File: config.mk
export PLATFORM = ihp-sg13g2
export DESIGN_NAME = pack_sink
export DESIGN_NICKNAME = d
export VERILOG_FILES = /design/src/rtl/pack_sink.sv
export SDC_FILE = /design/constraint.sdc
export NUM_CORES = 1
export LEC_CHECK = 0
export ABC_CLOCK_PERIOD_IN_PS = 1150
export BUFFER_PORTS_ARGS = -buffer_cell sg13g2_buf_1
export CAP_MARGIN = 20
export CORE_MARGIN = 20
export CORE_UTILIZATION = 38
export DETAILED_ROUTE_END_ITERATION = 16
export PLACE_DENSITY = 0.72
export SYNTH_ARGS = -nofsm -noshare
export SYNTH_HDL_FRONTEND = slang
export SYNTH_SLANG_ARGS = --single-unit
File: constraint.sdc
create_clock -name clk -period 1.15 [get_ports clk]
set_input_delay 0.23 -clock clk [delete_from_list [all_inputs] [get_ports clk]]
set_output_delay 0.23 -clock clk [all_outputs]
set_load 0.02 [all_outputs]
File: src/rtl/pack_sink.sv
// Local-port packet sink: accepts flits on in_w/out_r, reassembles packets, checks dest/length, keeps stats.
// Latency: stats visible one cycle after the accepting edge; back-pressure: out_r high one cycle in STALL+1.
module pack_sink #(
    parameter int DATA_SIZE     = 8,
    parameter int ADDR_SIZE     = 4,
    parameter int ADDR          = 0,
    parameter int MAX_PACK_LEN  = 4,
    parameter int STALL         = 0,
    parameter int PACKS_TO_RECV = 16,
    parameter int CNT_W         = 16
) (
    input  logic                           clk,
    input  logic                           a_rst,
    input  logic [DATA_SIZE+ADDR_SIZE:0]   data_i,
    input  logic                           in_w,
    output logic                           out_r,
    output logic [CNT_W-1:0]               packs_cnt,
    output logic [CNT_W-1:0]               flits_cnt,
    output logic [CNT_W-1:0]               err_cnt,
    output logic                           err_flag,
    output logic                           done
);
    localparam int FLIT_SIZE = DATA_SIZE + ADDR_SIZE + 1;
    localparam int SW        = (STALL > 0) ? $clog2(STALL + 1) : 1;
    localparam int LW        = $clog2(MAX_PACK_LEN + 2);

    typedef enum logic {HEAD, BODY} state_t;

    state_t                 state_q, state_d;
    logic [SW-1:0]          stall_cnt;
    logic [LW-1:0]          len_q, len_d;
    logic [ADDR_SIZE-1:0]   cur_addr_q, cur_addr_d;
    logic                   pkt_err_q;
    logic                   pkt_err_any;
    logic                   flit_err;
    logic                   complete;
    logic                   accept;
    logic                   tail;
    logic [ADDR_SIZE-1:0]   dest;
    logic [DATA_SIZE-1:0]   payload_unused;
    logic [CNT_W-1:0]       packs_next;

    localparam logic [CNT_W-1:0] CNT_MAX = '1;

    assign accept         = in_w && out_r;
    assign tail           = data_i[FLIT_SIZE-1];
    assign dest           = data_i[DATA_SIZE +: ADDR_SIZE];
    assign payload_unused = data_i[DATA_SIZE-1:0];
    assign pkt_err_any    = pkt_err_q | flit_err;
    assign packs_next     = (packs_cnt == CNT_MAX) ? packs_cnt : packs_cnt + CNT_W'(1);

    // out_r is the registered image of "stall counter is zero".
    always_ff @(posedge clk) begin
        if (a_rst) begin
            stall_cnt <= '0;
            out_r     <= 1'b0;
        end else begin
            out_r     <= (stall_cnt == '0);
            stall_cnt <= (stall_cnt == SW'(STALL)) ? '0 : stall_cnt + SW'(1);
        end
    end

    always_ff @(posedge clk) begin
        if (a_rst) begin
            state_q <= HEAD;
        end else begin
            state_q <= state_d;
        end
    end

    always_comb begin
        state_d = state_q;
        if (accept) begin
            case (state_q)
                HEAD:    state_d = tail ? HEAD : BODY;
                BODY:    state_d = tail ? HEAD : BODY;
                default: state_d = HEAD;
            endcase
        end
    end

    // Length saturates at MAX_PACK_LEN+1 so an overlong packet keeps flagging until its tail.
    always_comb begin
        flit_err   = 1'b0;
        complete   = 1'b0;
        len_d      = len_q;
        cur_addr_d = cur_addr_q;
        if (accept) begin
            complete = tail;
            case (state_q)
                HEAD: begin
                    cur_addr_d = dest;
                    len_d      = LW'(1);
                    flit_err   = (dest != ADDR_SIZE'(ADDR));
                end
                BODY: begin
                    len_d    = (len_q > LW'(MAX_PACK_LEN)) ? len_q : len_q + LW'(1);
                    flit_err = (dest != cur_addr_q) || (dest != ADDR_SIZE'(ADDR))
                               || (len_q >= LW'(MAX_PACK_LEN));
                end
                default: begin
                    flit_err = 1'b0;
                end
            endcase
        end
    end

    always_ff @(posedge clk) begin
        if (a_rst) begin
            len_q      <= '0;
            cur_addr_q <= '0;
            pkt_err_q  <= 1'b0;
            packs_cnt  <= '0;
            flits_cnt  <= '0;
            err_cnt    <= '0;
            err_flag   <= 1'b0;
            done       <= 1'b0;
        end else begin
            len_q      <= len_d;
            cur_addr_q <= cur_addr_d;
            pkt_err_q  <= complete ? 1'b0 : pkt_err_any;
            if (accept && flits_cnt != CNT_MAX) begin
                flits_cnt <= flits_cnt + CNT_W'(1);
            end
            if (complete) begin
                packs_cnt <= packs_next;
                if (packs_next == CNT_W'(PACKS_TO_RECV)) begin
                    done <= 1'b1;
                end
                if (pkt_err_any) begin
                    err_flag <= 1'b1;
                    if (err_cnt != CNT_MAX) begin
                        err_cnt <= err_cnt + CNT_W'(1);
                    end
                end
            end
        end
    end
endmodule

## Yosys cells after proc, flatten, opt, wreduce, memory -nomap -nowiden

Cells that the tools add are included.

| operators by class | value |
|---|---|
| magnitude comparators | 2 |
| equality and inequality tests | 6 |
| reduce and logical (&&, ||, !) cells | 12 |
| multiplexer cells | 7 |
| $add $sub $neg | 5 |
| bitwise operators | 3 |

Operators by type and width:

| operator | number |
|---|---|
| $add 16x1->16 const B | 3 |
| $ne 16x16->1 const B | 2 |
| $eq 16x16->1 const B | 1 |
| $eq 16x5->1 const B | 1 |
| $mux 16 | 1 |
| $reduce_and 2->1 | 4 |
| $pmux 3 s2 | 1 |
| $ne 4x4->1 | 1 |
| $reduce_bool 4->1 | 1 |
| $reduce_or 2->1 | 2 |
| $add 3x1->3 const B | 1 |
| $ge 3x3->1 const B | 1 |
| $gt 3x3->1 const B | 1 |
| $mux 1 | 3 |
| $mux 3 | 1 |
| $reduce_and 3->1 | 1 |
| $logic_and 1x1->1 | 2 |
| $logic_or 1x1->1 | 2 |
| $ne 2x2->1 const B | 1 |
| $not 1->1 | 2 |
| $pmux 1 s2 | 1 |
| $add 1x1->1 const B | 1 |
| $or 1x1->1 | 1 |

| storage, ports and cells | value |
|---|---|
| output and inout bits | 51 |
| input port bits | 16 |
| word-level logic and storage cells | 46 |
| register bits after elaboration | 61 |

## Longest topological paths before layout

Gate-level depths: netlist of the first run.

| depth | value |
|---|---|
| word-level depth | 7 |
| depth in mapped cells | 6 |
| gate-level depth less buffers | 5 |

## Worst setup path after synthesis of the first run

OpenSTA, ideal clock, no wires.

| timing | value |
|---|---|
| path kind | flip-flop to flip-flop |
| start point | register out_r |
| end point | register packs_cnt[14] |
| buffers on the path | 1 |
| library setup time | 0.138 ns |
| stages on the path, launching flop included | 7 |
| required time | 1.012 ns |
| path slack | -0.074 ns |
| data arrival time | 1.086 ns |
| clock period less this slack | 1.224 ns |
| cells stage by stage | dfrbpq_1 nand3_1 nor3_2 and2_1 buf_8 nand3_1 a221oi_1 |

| between the ends | value |
|---|---|
| longest elaborated chain between the ends | 2 |

Ends and longest elaborated chain:

| what | RTL line | RTL |
|---|---|---|
| from (decl) | 16 | `output logic out_r,` |
| from (signal assigned) | 58 | `out_r <= (stall_cnt == '0);` |
| $logic_and 1x1->1 | 45 | `assign accept = in_w && out_r;` |
| $mux 1 | 88 | `if (accept) begin` |
| to (signal assigned) | 126 | `packs_cnt <= packs_next;` |
| to (decl) | 17 | `output logic [CNT_W-1:0] packs_cnt,` |

No other way between the ends.
A chain may end at the register's enable or synchronous reset.

## Worst setup path in the final report of the first run

| timing | value |
|---|---|
| start point | register len_q[2] |
| end point | register err_cnt[14] |

| between the ends | value |
|---|---|
| longest elaborated chain between the ends | 6 |

Ends and longest elaborated chain:

| what | RTL line | RTL |
|---|---|---|
| from (decl) | 31 | `logic [LW-1:0] len_q, len_d;` |
| from (signal assigned) | 119 | `len_q <= len_d;` |
| $ge 3x3->1 | 99 | `\|\| (len_q >= LW'(MAX_PACK_LEN));` |
| $logic_or 1x1->1 | 99 |  |
| $pmux 1 s2 | 90 | `case (state_q)` |
| $mux 1 | 88 |  |
| $or 1x1->1 | 49 | `assign pkt_err_any = pkt_err_q \| flit_err;` |
| $reduce_and 3->1 (no source line) | - |  |
| to (signal assigned) | 133 | `err_cnt <= err_cnt + CNT_W'(1);` |
| to (decl) | 19 | `output logic [CNT_W-1:0] err_cnt,` |

No other way between the ends.

==> reports/summary.txt, run 1 <==
Global-route wire length before repair = 18,700 um
Die height = 162 um
Post-Route WL = 11,400 um
Clk root buf = buf_4
Synth Flop Type = dfrbpq_1
Area grow syn2layout = 33.9%
R2R depth = 6
H-tree depth = 4
Number of global-route vias before repair = 2,953
Critical path data required time = 1.34 ns
Average cell area after synthesis = 16.9 um^2
Max-fanout violation count = 1
Largest net degree at the start of global routing = 17
Violated checks = max-fanout violations, negative setup slack
Cell Pwr Density = 634 mW/mm^2
Unique cell type count in the Yosys netlist = 29
Later-pin clock latency in the skew report = 0.33 ns
CP max stage cell = or4_1
GRT Residual Overflow = 0
Drt wl/cell = 20.8 um
Flops & latches, synth = 61
Cell taking the most area after synthesis = dfrbpq_1
Worst min-delay path class = input port to flip-flop
DRC marker count from the first detailed-route iteration = 126
Vias = 2,933
DRC viols = 0
GRT busiest layer = Metal2
Cts bufs inserted = 17
Post-synthesis instance total = 336
Post-route antenna net violation count = 0
Worst path cell trace = or4_1 -> o21ai_1 -> a21oi_1 -> buf_4 -> and3_1 -> a221oi_1
Metal4 usage = 0%
Count of input and output buffers = 58
Tap cells = 0
Fin. Hold Viols = 0
Worst Setup End Kind = flip-flop
Period utilization = 101%
Yosys warns = 1
HPWL after detailed placement = 8790 um
Setup crit start kind = flip-flop
Metal2 Use GR = 16.8%
CP bufs+invs = 1
Die Footprint = 0.0263 mm^2
Seq/Total Area, Yosys = 52.6%
Post-route insts no fill = 550
WP data arrival = 1.35 ns
Top Ports = 67
Rows = 31
Clock sinks = 61
GPL Wtd Cong = 0.505
Worst Tran Pin Value = 0.226 ns
Final core utilization = 53.3%
Static leakage = 446 nW
Starting Density = 39.8%
Metal3 GRT Util = 9.09%
Core ar. = 0.0143 mm^2
Die X = 162 um
CTS Hold Bufs = 0
Final hold slack = 0.130 ns
Share of cells above drive strength 1 = 12.2%
RSZ-0062 raised after global routing = yes
Max VDD drop = 15,600 uV
Synth top area share = 52.6%
Slew Viols, Final = 0
Status = finished with violations
Initial DRT Pass Iterations = 4
Peak fanout along the critical path = 5
Final worst slack = -0.0118 ns
CTS tree = built
Setup total negative slack = -0.0247 ns
Dpl cells = 506
Final min period = 1.16 ns
Synth Cell Area = 0.00568 mm^2
Overall power = 4.83 mW
Normalized max-slew margin = 91.0%
Worst-path clk slew = 0.03 ns
Clk buf depth = 2
Kind of critical path = flip-flop to flip-flop
Most common cell in the netlist = dfrbpq_1
Reg-to-reg setup timing slack = -0.01 ns
Setup Skew = 0.00426 ns
Total GRT Usage = 6.22%
Hold path depth = 3
Total stage count of the critical path = 6
Initial antenna violation count = 0
Vias per cell = 5.33
N_diodes = 0
Max Cap Viol = 0
Commonest cells in the netlist = dfrbpq_1, nor2_1, a21oi_1, nand3_1
Max Fclk = 861 MHz
Total Nets Final = 554
Worst stage delay on the critical path = 0.20 ns
Synth top area cells = dfrbpq_1, a21oi_1, nand3_1
Final setup viols = 3
Crit path max-delay family = compound AO/OA/AOI/OAI gates
[state kept, by name, indices dropped and copies added, names as in the netlist]
name	count
cur_addr_q	4
done	1
err_cnt	16
err_flag	1
flits_cnt	16
len_q	3
out_r	1
packs_cnt	16
pkt_err_q	1
stall_cnt	1
state_q	1
[cell type report]
cell class                 count  area (um^2)
fill                         836         6670
multi-input combinational    243         2510
clock inverter                 3         16.3
clock buffer                  28          472
timing repair buffer         136         1060
inverter                      17         92.5
tie                           62          450
sequential                    61         3020
[cells by family after synthesis]
logic type | Yosys count | share of synthesized area [%]
flops | 61 | 52.6
buf+inv | 30 | 3.93
other cells | 2 | 0.255
xor+xnor | 15 | 3.83
mux | 7 | 2.23
simple gates | 163 | 27.1
compound gates | 58 | 10.1
[repair_timing]
| action | in CTS | in global routing |
|---|---|---|
| setup endpoints to repair | 13 | 42 |
| pin swaps | 5 | 19 |
| setup buffers | 4 | 10 |
| gates resized for setup | 4 | 19 |
[stage by stage]
stage | setup WS [ns] | instance area (um^2)
after floorplan | -0.0219 | 6140
after global placement | -0.0779 | 6930
after detailed placement | -0.143 | 6930
after CTS | -0.0206 | 7460
after global routing | -0.113 | 7610
final | -0.0118 | 7610
[worst min-delay path, stage by stage]
cell,delay [ns]
buf_1,0.08
nand2_1,0.05
a21oi_1,0.06
[metal layers]
metal | vias to the layer above | wire length (um) | share of wire, %
Metal5 | - | 0 | 0
Metal1 | 1595 | - | -
Metal4 | 0 | 178 | 1.6
Metal3 | 58 | 4760 | 42
Metal2 | 1280 | 6510 | 57
[final timing paths]
check	start	endpoint
worst max-delay path	len_q[2]	err_cnt[14]
worst min-delay path	data_i[11]	cur_addr_q[3]
worst max register to register	len_q[2]	err_cnt[14]
worst min register to register	stall_cnt	out_r
[cells in the final DEF (no fill, tap or decap), types with 3 or more instances in the layout]
cell type,count
a21oi_2,4
nor4_1,5
nor3_2,3
xnor2_1,5
a221oi_1,5
nand3_1,29
buf_2,15
and3_1,6
mux2_1,7
dfrbpq_2,15
nor3_1,13
nor2_1,35
o21ai_1,16
buf_1,127
nor2b_1,12
nor4_2,3
xor2_1,10
a21oi_1,27
nand2_1,16
inv_1,20
and2_1,12
tiehi,61
a21o_1,5
buf_4,5
buf_8,17
dfrbpq_1,46
and4_1,7
nand4_1,15
[power breakdown]
part	internal, mW	total, mW	switching, mW
clock	1.16	1.81	0.644
combinational	0.0339	0.122	0.0884
sequential	2.89	2.90	0.00774
total	4.09	4.83	0.740
Power figures use the tool's default switching activity.
==> run 2: changes to the inputs <==
--- a/config.mk
+++ b/config.mk
@@ -8,10 +8,11 @@
 export ABC_CLOCK_PERIOD_IN_PS = 1150
 export BUFFER_PORTS_ARGS = -buffer_cell sg13g2_buf_1
 export CAP_MARGIN = 20
-export CORE_MARGIN = 20
+export CORE_MARGIN = 22
 export CORE_UTILIZATION = 38
 export DETAILED_ROUTE_END_ITERATION = 16
 export PLACE_DENSITY = 0.72
+export SKIP_CTS_REPAIR_TIMING = 1
 export SYNTH_ARGS = -nofsm -noshare
 export SYNTH_HDL_FRONTEND = slang
 export SYNTH_SLANG_ARGS = --single-unit
==> run 2 against run 1 <==
The run still ends with max-fanout violations, negative setup slack unresolved. Via count increased by 3.0%. Global-route usage decreased by 0.53 points. Clock power about the same. Critical path type unchanged. Largest cell class unchanged. Highest routed layer unchanged.
==> reports/summary.txt, run 2 (synthesis gave the netlist of run 1 again) <==
Post-Route WL = 11,700 um (+1.9%)
Rows = 32 (+3.2%)
Reg area = 0.00301 mm^2 (-0.12%)
Final hold slack = 0.100 ns (-0.0298 ns)
Kind of critical path = flip-flop to flip-flop
Final min period = 1.19 ns (+0.0290 ns)
Final setup viols = 5 (+2)
Total GRT Usage = 5.69% (-0.53 points)
Post-route insts no fill = 570 (+3.6%)
Tap cells = 0 (unchanged)
N_diodes = 0 (unchanged)
NetSw = 0.745 mW (+0.77%)
Switch share = 15.4% (+0.11 points)
Placed instance area = 0.00702 mm^2 (+1.3%)
DRC viols = 0 (unchanged)
Number of global-route vias before repair = 2,886 (-2.3%)
Worst-path clk slew = 0.03 ns (about the same)
GRT Residual Overflow = 0 (unchanged)
Status = finished with violations
Global-route wire length before repair = 18,000 um (-3.7%)
H-tree depth = 4 (unchanged)
WP data arrival = 1.41 ns (+0.06 ns)
Worst min-delay path class = input port to flip-flop
Overall power = 4.83 mW (about the same)
Period utilization = 104% (+2.5 points)
Initial DRT Pass Iterations = 4 (unchanged)
Final Instance Area = 0.00779 mm^2 (+2.4%)
Die X = 166 um (+2.5%)
Comb power frac = 2.7% (+0.2 points)
Core ar. = 0.0147 mm^2 (+3.2%)
Flop pwr share = 60.0% (about the same)
Vias = 3,021 (+3.0%)
Static leakage = 460 nW (+3.2%)
Post-route antenna net violation count = 0 (unchanged)
Worst Setup End Kind = flip-flop
Largest net degree at the start of global routing = 17 (unchanged)
Commonest cells after routing, fill and taps aside = buf_1, tiehi, dfrbpq_1
Design internal power = 4.09 mW (about the same)
Clock sinks = 61 (unchanged)
Fin. Hold Viols = 0 (unchanged)
Later-pin clock latency in the skew report = 0.34 ns (about the same)
Clk pwr share = 37.3% (about the same)
Peak fanout along the critical path = 4 (-1)
Multi-input gate area = 0.00253 mm^2 (+1.0%)
Die height = 166 um (+2.5%)
Commonest non-fill, non-tap cell in the layout = buf_1
Count of input and output buffers = 58 (unchanged)
FILL cells = 883 (+5.6%)
Starting Density = 38.5% (-1.2 points)
Max VDD drop = 8240 uV (-47%)
Dpl cells = 517 (+2.2%)
Share of cells above drive strength 1 = 11.6% (-0.60 points)
Drt wl/cell = 20.5 um (-1.7%)
Initial antenna violation count = 0 (unchanged)
Area grow syn2layout = 37.1%
Cts bufs inserted = 17 (unchanged)
Dpl ws = -0.140 ns (+0.00334 ns)
Vias per cell = 5.30 (-0.61%)
Worst Tran Pin Value = 0.219 ns (-0.00701 ns)
Violated checks = max-fanout violations, negative setup slack
Setup crit start kind = flip-flop
Critical path data required time = 1.36 ns (+0.02 ns)
CTS tree = built
GPL Wtd Cong = 0.491 (-2.8%)
Regs by FF count = err_cnt: 16 flops, flits_cnt: 16 flops, packs_cnt: 16 flops
Top Ports = 67 (unchanged)
DRC marker count from the first detailed-route iteration = 190 (+51%)
Setup Skew = 0.00550 ns (+0.00124 ns)
Clk buf depth = 2 (unchanged)
RSZ-0062 raised after global routing = yes
Normalized max-slew margin = 91.3% (+0.28 points)
HPWL after detailed placement = 8860 um (+0.80%)
Slew Viols, Final = 0 (unchanged)
Clk root buf = buf_4
Total Nets Final = 575 (+3.8%)
Die Footprint = 0.0277 mm^2 (+5.0%)
Final worst slack = -0.0407 ns (-0.0290 ns)
Max Cap Viol = 0 (unchanged)
Max Fclk = 840 MHz (-2.4%)
Max-fanout violation count = 1 (unchanged)
Cell Pwr Density = 620 mW/mm^2 (-2.3%)
[run 2: cell count changes in the layout (fill, tap and decap cells not counted), sizes merged]
cell	previous run	this run
buf	164	184
[run 2: power by group through the flow]
stage,Clock [mW],Sequential (mW),Combinational (mW)
final,1.80,2.90,0.129
after global routing,1.93,2.90,0.146
after CTS,1.84,2.90,0.120
after detailed placement,0,2.93,0.120
after global placement,0,2.93,0.117
after floorplan,0,2.93,0.0661
[run 2: layer usage]
layer   global-route usage [%]  wire, um  part of all wire, %  vias up
Metal4                  0.0649       300                  2.6        0
Metal1                       -         -                    -     1636
Metal2                    16.1      7050                   60     1324
Metal3                    7.65      4320                   37       61
Metal5                       0         0                    0        -
[run 2: layout make-up]
cell class | count | share of cell area, %
sequential | 61 | 38.6
multi-input combinational | 243 | 32.5
timing repair buffer | 157 | 15.7
clock buffer | 27 | 5.96
tie | 62 | 5.77
inverter | 17 | 1.19
clock inverter | 3 | 0.209
[run 2: worst paths after layout]
path                 startpoint  cells after the start  slack (ns)             to
hold reg to reg       stall_cnt                      1        0.23          out_r
setup reg to reg  cur_addr_q[3]                      7       -0.04    err_cnt[10]
hold / removal       data_i[11]                      3        0.10  cur_addr_q[3]
setup / recovery  cur_addr_q[3]                      7       -0.04    err_cnt[10]
[run 2: through the flow]
stage                     util [%]  setup TNS (ns)
after floorplan                  -         -0.0367
after global routing          52.9           -1.17
after detailed placement      47.6           -2.13
after global placement        47.6           -1.13
final                         52.9         -0.0811
after CTS                     50.9          -0.132
[run 2: worst max-delay path, stage by stage, from the launching register on]
cell      delay [ns]
dfrbpq_1        0.18
or4_1           0.21
o21ai_1         0.15
a221oi_1        0.12
buf_2           0.12
buf_1           0.08
nand3_1         0.05
mux2_1          0.17
==> run 3: changes to the inputs <==
--- a/config.mk
+++ b/config.mk
@@ -5,13 +5,15 @@
 export SDC_FILE = /design/constraint.sdc
 export NUM_CORES = 1
 export LEC_CHECK = 0
+export ABC_AREA = 1
 export ABC_CLOCK_PERIOD_IN_PS = 1150
 export BUFFER_PORTS_ARGS = -buffer_cell sg13g2_buf_1
 export CAP_MARGIN = 20
 export CORE_MARGIN = 22
 export CORE_UTILIZATION = 38
+export CTS_CLUSTER_DIAMETER = 50
 export DETAILED_ROUTE_END_ITERATION = 16
-export PLACE_DENSITY = 0.72
+export PLACE_DENSITY = 0.68
 export SKIP_CTS_REPAIR_TIMING = 1
 export SYNTH_ARGS = -nofsm -noshare
 export SYNTH_HDL_FRONTEND = slang
==> run 3 against run 2 <==
The flow still finishes with violations (max-fanout violations, negative setup slack). Largest cell class unchanged. Final cell count is 13% higher. Sequential power hardly changed. Non-clock buffer count is 27 higher. Largest power group unchanged. Die area is 3.1% higher. Highest routed layer is now Metal5.
==> reports/summary.txt, run 3 <==
Vias per cell = 5.07 (-4.3%)
NetSw = 0.783 mW (+5.0%)
Metal2 wire length = 6840 um (-2.9%)
Die X = 169 um (+1.5%)
Later-pin clock latency in the skew report = 0.33 ns (about the same)
GPL Wtd Cong = 0.522 (+6.3%)
Final core utilization = 56.5% (+3.7 points)
Top Ports = 67 (unchanged)
Share of cells above drive strength 1 = 20.9% (+9.3 points)
Peak fanout along the critical path = 7 (+3)
Initial antenna violation count = 0 (unchanged)
Critical path data required time = 1.32 ns (-0.04 ns)
Violated checks = max-fanout violations, negative setup slack
Regs by FF count = err_cnt: 16 flops, flits_cnt: 16 flops, packs_cnt: 16 flops
Unique cell type count in the Yosys netlist = 32 (+10%)
Total GRT Usage = 5.92% (+0.22 points)
FILL cells = 858 (-2.8%)
Post-Route WL = 12,600 um (+7.9%)
Initial DRT Pass Iterations = 4 (unchanged)
Multi-input gate area = 0.00273 mm^2 (+7.8%)
Cell taking the most area after synthesis = dfrbpq_1
Worst path cell trace = nand2_2 -> inv_2 -> nand3_1 -> nor2_2 -> nand4_1 -> nand3b_1 -> nor2_2 -> buf_2 -> nand3_1 -> buf_8 -> a221oi_1
Total Nets Final = 649 (+13%)
Cts bufs inserted = 17 (unchanged)
Final min period = 1.60 ns (+0.406 ns)
Rows = 32 (unchanged)
Worst Tran Pin Value = 0.222 ns (+0.00232 ns)
Die Footprint = 0.0285 mm^2 (+3.1%)
Area grow syn2layout = 43.5%
Worst min-delay path class = input port to flip-flop
Drt wl/cell = 19.5 um (-4.8%)
Synth top area share = 50.4% (-2.1 points)
Metal4 routed WL = 256 um (-15%)
CTS tree = built
Final worst slack = -0.447 ns (-0.406 ns)
HPWL after detailed placement = 9480 um (+6.9%)
Max Fclk = 626 MHz (-25%)
Max VDD drop = 10,100 uV (+23%)
DRC viols = 0 (unchanged)
Die height = 169 um (+1.5%)
Commonest non-fill, non-tap cell in the layout = buf_1
Static leakage = 447 nW (-2.9%)
Final setup viols = 48 (+43)
Max Cap Viol = 0 (unchanged)
Post-synthesis instance total = 384 (+14%)
Tap cells = 0 (unchanged)
Average cell area after synthesis = 15.4 um^2 (-8.8%)
Clk buf depth = 2 (unchanged)
Status = finished with violations
Cell Pwr Density = 580 mW/mm^2 (-6.4%)
GRT Residual Overflow = 0 (unchanged)
Flop pwr share = 59.3% (-0.7 points)
Normalized max-slew margin = 91.2% (-0.092 points)
Count of input and output buffers = 58 (unchanged)
Kind of critical path = flip-flop to flip-flop
Period utilization = 139% (+35 points)
WP data arrival = 1.77 ns (+0.36 ns)
Yosys warns = 1 (unchanged)
Hold Crit Start = data_i[10]
Synth top area cells = dfrbpq_1, a21oi_1, nand2_1
Worst setup startpoint = packs_cnt[1]
Synth Cell Area = 0.00592 mm^2 (+4.2%)
Comb power frac = 3.9% (+1.2 points)
Setup Skew = 0.00437 ns (-0.00114 ns)
Worst stage delay on the critical path = 0.22 ns (about the same)
Worst-path clk slew = 0.03 ns (about the same)
Global-route wire length before repair = 19,400 um (+7.7%)
Synth Flop Type = dfrbpq_1
Slew Viols, Final = 0 (unchanged)
Seq/Total Area, Yosys = 50.4% (-2.1 points)
Post-route antenna net violation count = 0 (unchanged)
Vias = 3,277 (+8.5%)
Commonest cells after routing, fill and taps aside = buf_1, tiehi, dfrbpq_1
Clk root buf = buf_4
RSZ-0062 raised after global routing = yes
Max-fanout violation count = 1 (unchanged)
N_diodes = 0 (unchanged)
Largest net degree at the start of global routing = 17 (unchanged)
Commonest cells in the netlist = dfrbpq_1, inv_1, nand2_1, a21oi_1, nor2_1
Flops & latches, synth = 61 (unchanged)
Design internal power = 4.15 mW (+1.6%)
CP max stage cell = nand3b_1
WL Metal3 = 5490 um (+27%)
Fin. Hold Viols = 0 (unchanged)
Setup crit start kind = flip-flop
H-tree depth = 4 (unchanged)
Worst Setup End Kind = flip-flop
Clock sinks = 61 (unchanged)
Starting Density = 39.4% (+0.85 points)
DRC marker count from the first detailed-route iteration = 146 (-23%)
Switch share = 15.9% (+0.43 points)
Most common cell in the netlist = dfrbpq_1
FF-to-FF Start = packs_cnt[1]
Overall power = 4.93 mW (+2.1%)
Core ar. = 0.0150 mm^2 (+2.0%)
Clk pwr share = 36.8% (-0.5 points)
Number of global-route vias before repair = 3,290 (+14%)
Reg area = 0.00301 mm^2 (-0.18%)
## run 3: cell types whose count changed in the layout (fill, tap and decap cells not counted), sizes merged, moves of 7 or more
cell,before,now
mux2,7,0
inv,20,50
xnor2,5,18
nor2b,12,5
a21oi,31,42
and4,9,0
and2,13,4
nor2,36,47
buf,184,213
nand2,17,52
## run 3: area by class of cell
type	instances	share of cell area [%]
clock inverters	3	0.192
inverters	47	3.35
repair buffers	184	18.0
multi-input cells	260	32.1
flip-flops and latches	61	35.4
tie cells	62	5.29
clock buffers	29	5.64
## run 3: cell families (layout without fill, tap and decap cells)
logic type / after synthesis / after routing / share of synthesized area (%)
compound gates: 68 / 68 / 11.5
flops: 61 / 61 / 50.4
other cells: 2 / 62 / 0.245
buf+inv: 61 / 263 / 6.80
simple gates: 170 / 170 / 25.6
xor+xnor: 22 / 22 / 5.39
## run 3: routing by layer
metal	global-route usage [%]	vias to the layer above	share of wire [%]
Metal5	0	-	0.032
Metal4	0	2	2.0
Metal3	9.57	68	44
Metal2	14.6	1435	54
Metal1	-	1772	-
## run 3: final timing paths
path                   endpoint  slack (ns)  cells past startpoint
setup / recovery   packs_cnt[9]       -0.45                     11
hold reg to reg           out_r        0.24                      1
hold / removal    cur_addr_q[2]        0.18                      4
setup reg to reg   packs_cnt[9]       -0.45                     11
## run 3: power groups by stage
stage               logic, mW  registers, mW  clock network (mW)
finish                  0.195           2.92                1.82
global route            0.220           2.92                1.96
CTS                     0.183           2.92                1.85
detailed placement      0.182           2.95                   0
global placement        0.178           2.95                   0
floorplan               0.104           2.96                   0
## run 3: worst max-delay path, delay by kind of cell, from the launching register on
| kind | cells | cell delay [ns] |
|---|---|---|
| and+or+nand+nor | 7 | 0.84 |
| buffers and inverters | 3 | 0.25 |
| AOI/OAI and AO/OA | 1 | 0.16 |
| DFF | 1 | 0.19 |
## run 3: through the flow
step | hold slack, ns | area [um^2] | setup TNS [ns] | setup WS (ns) | cells
6_report | 0.180 | 8500 | -18.17 | -0.447 | 646
2_1_floorplan | 0.219 | 6450 | -17.72 | -0.554 | 444
3_5_place_dp | 0.230 | 7640 | -15.27 | -0.431 | 598
4_1_cts | 0.168 | 8130 | -16.12 | -0.452 | 630
3_3_place_gp | 0.224 | 7640 | -12.82 | -0.377 | 598
5_1_grt | 0.171 | 8500 | -23.90 | -0.576 | 646
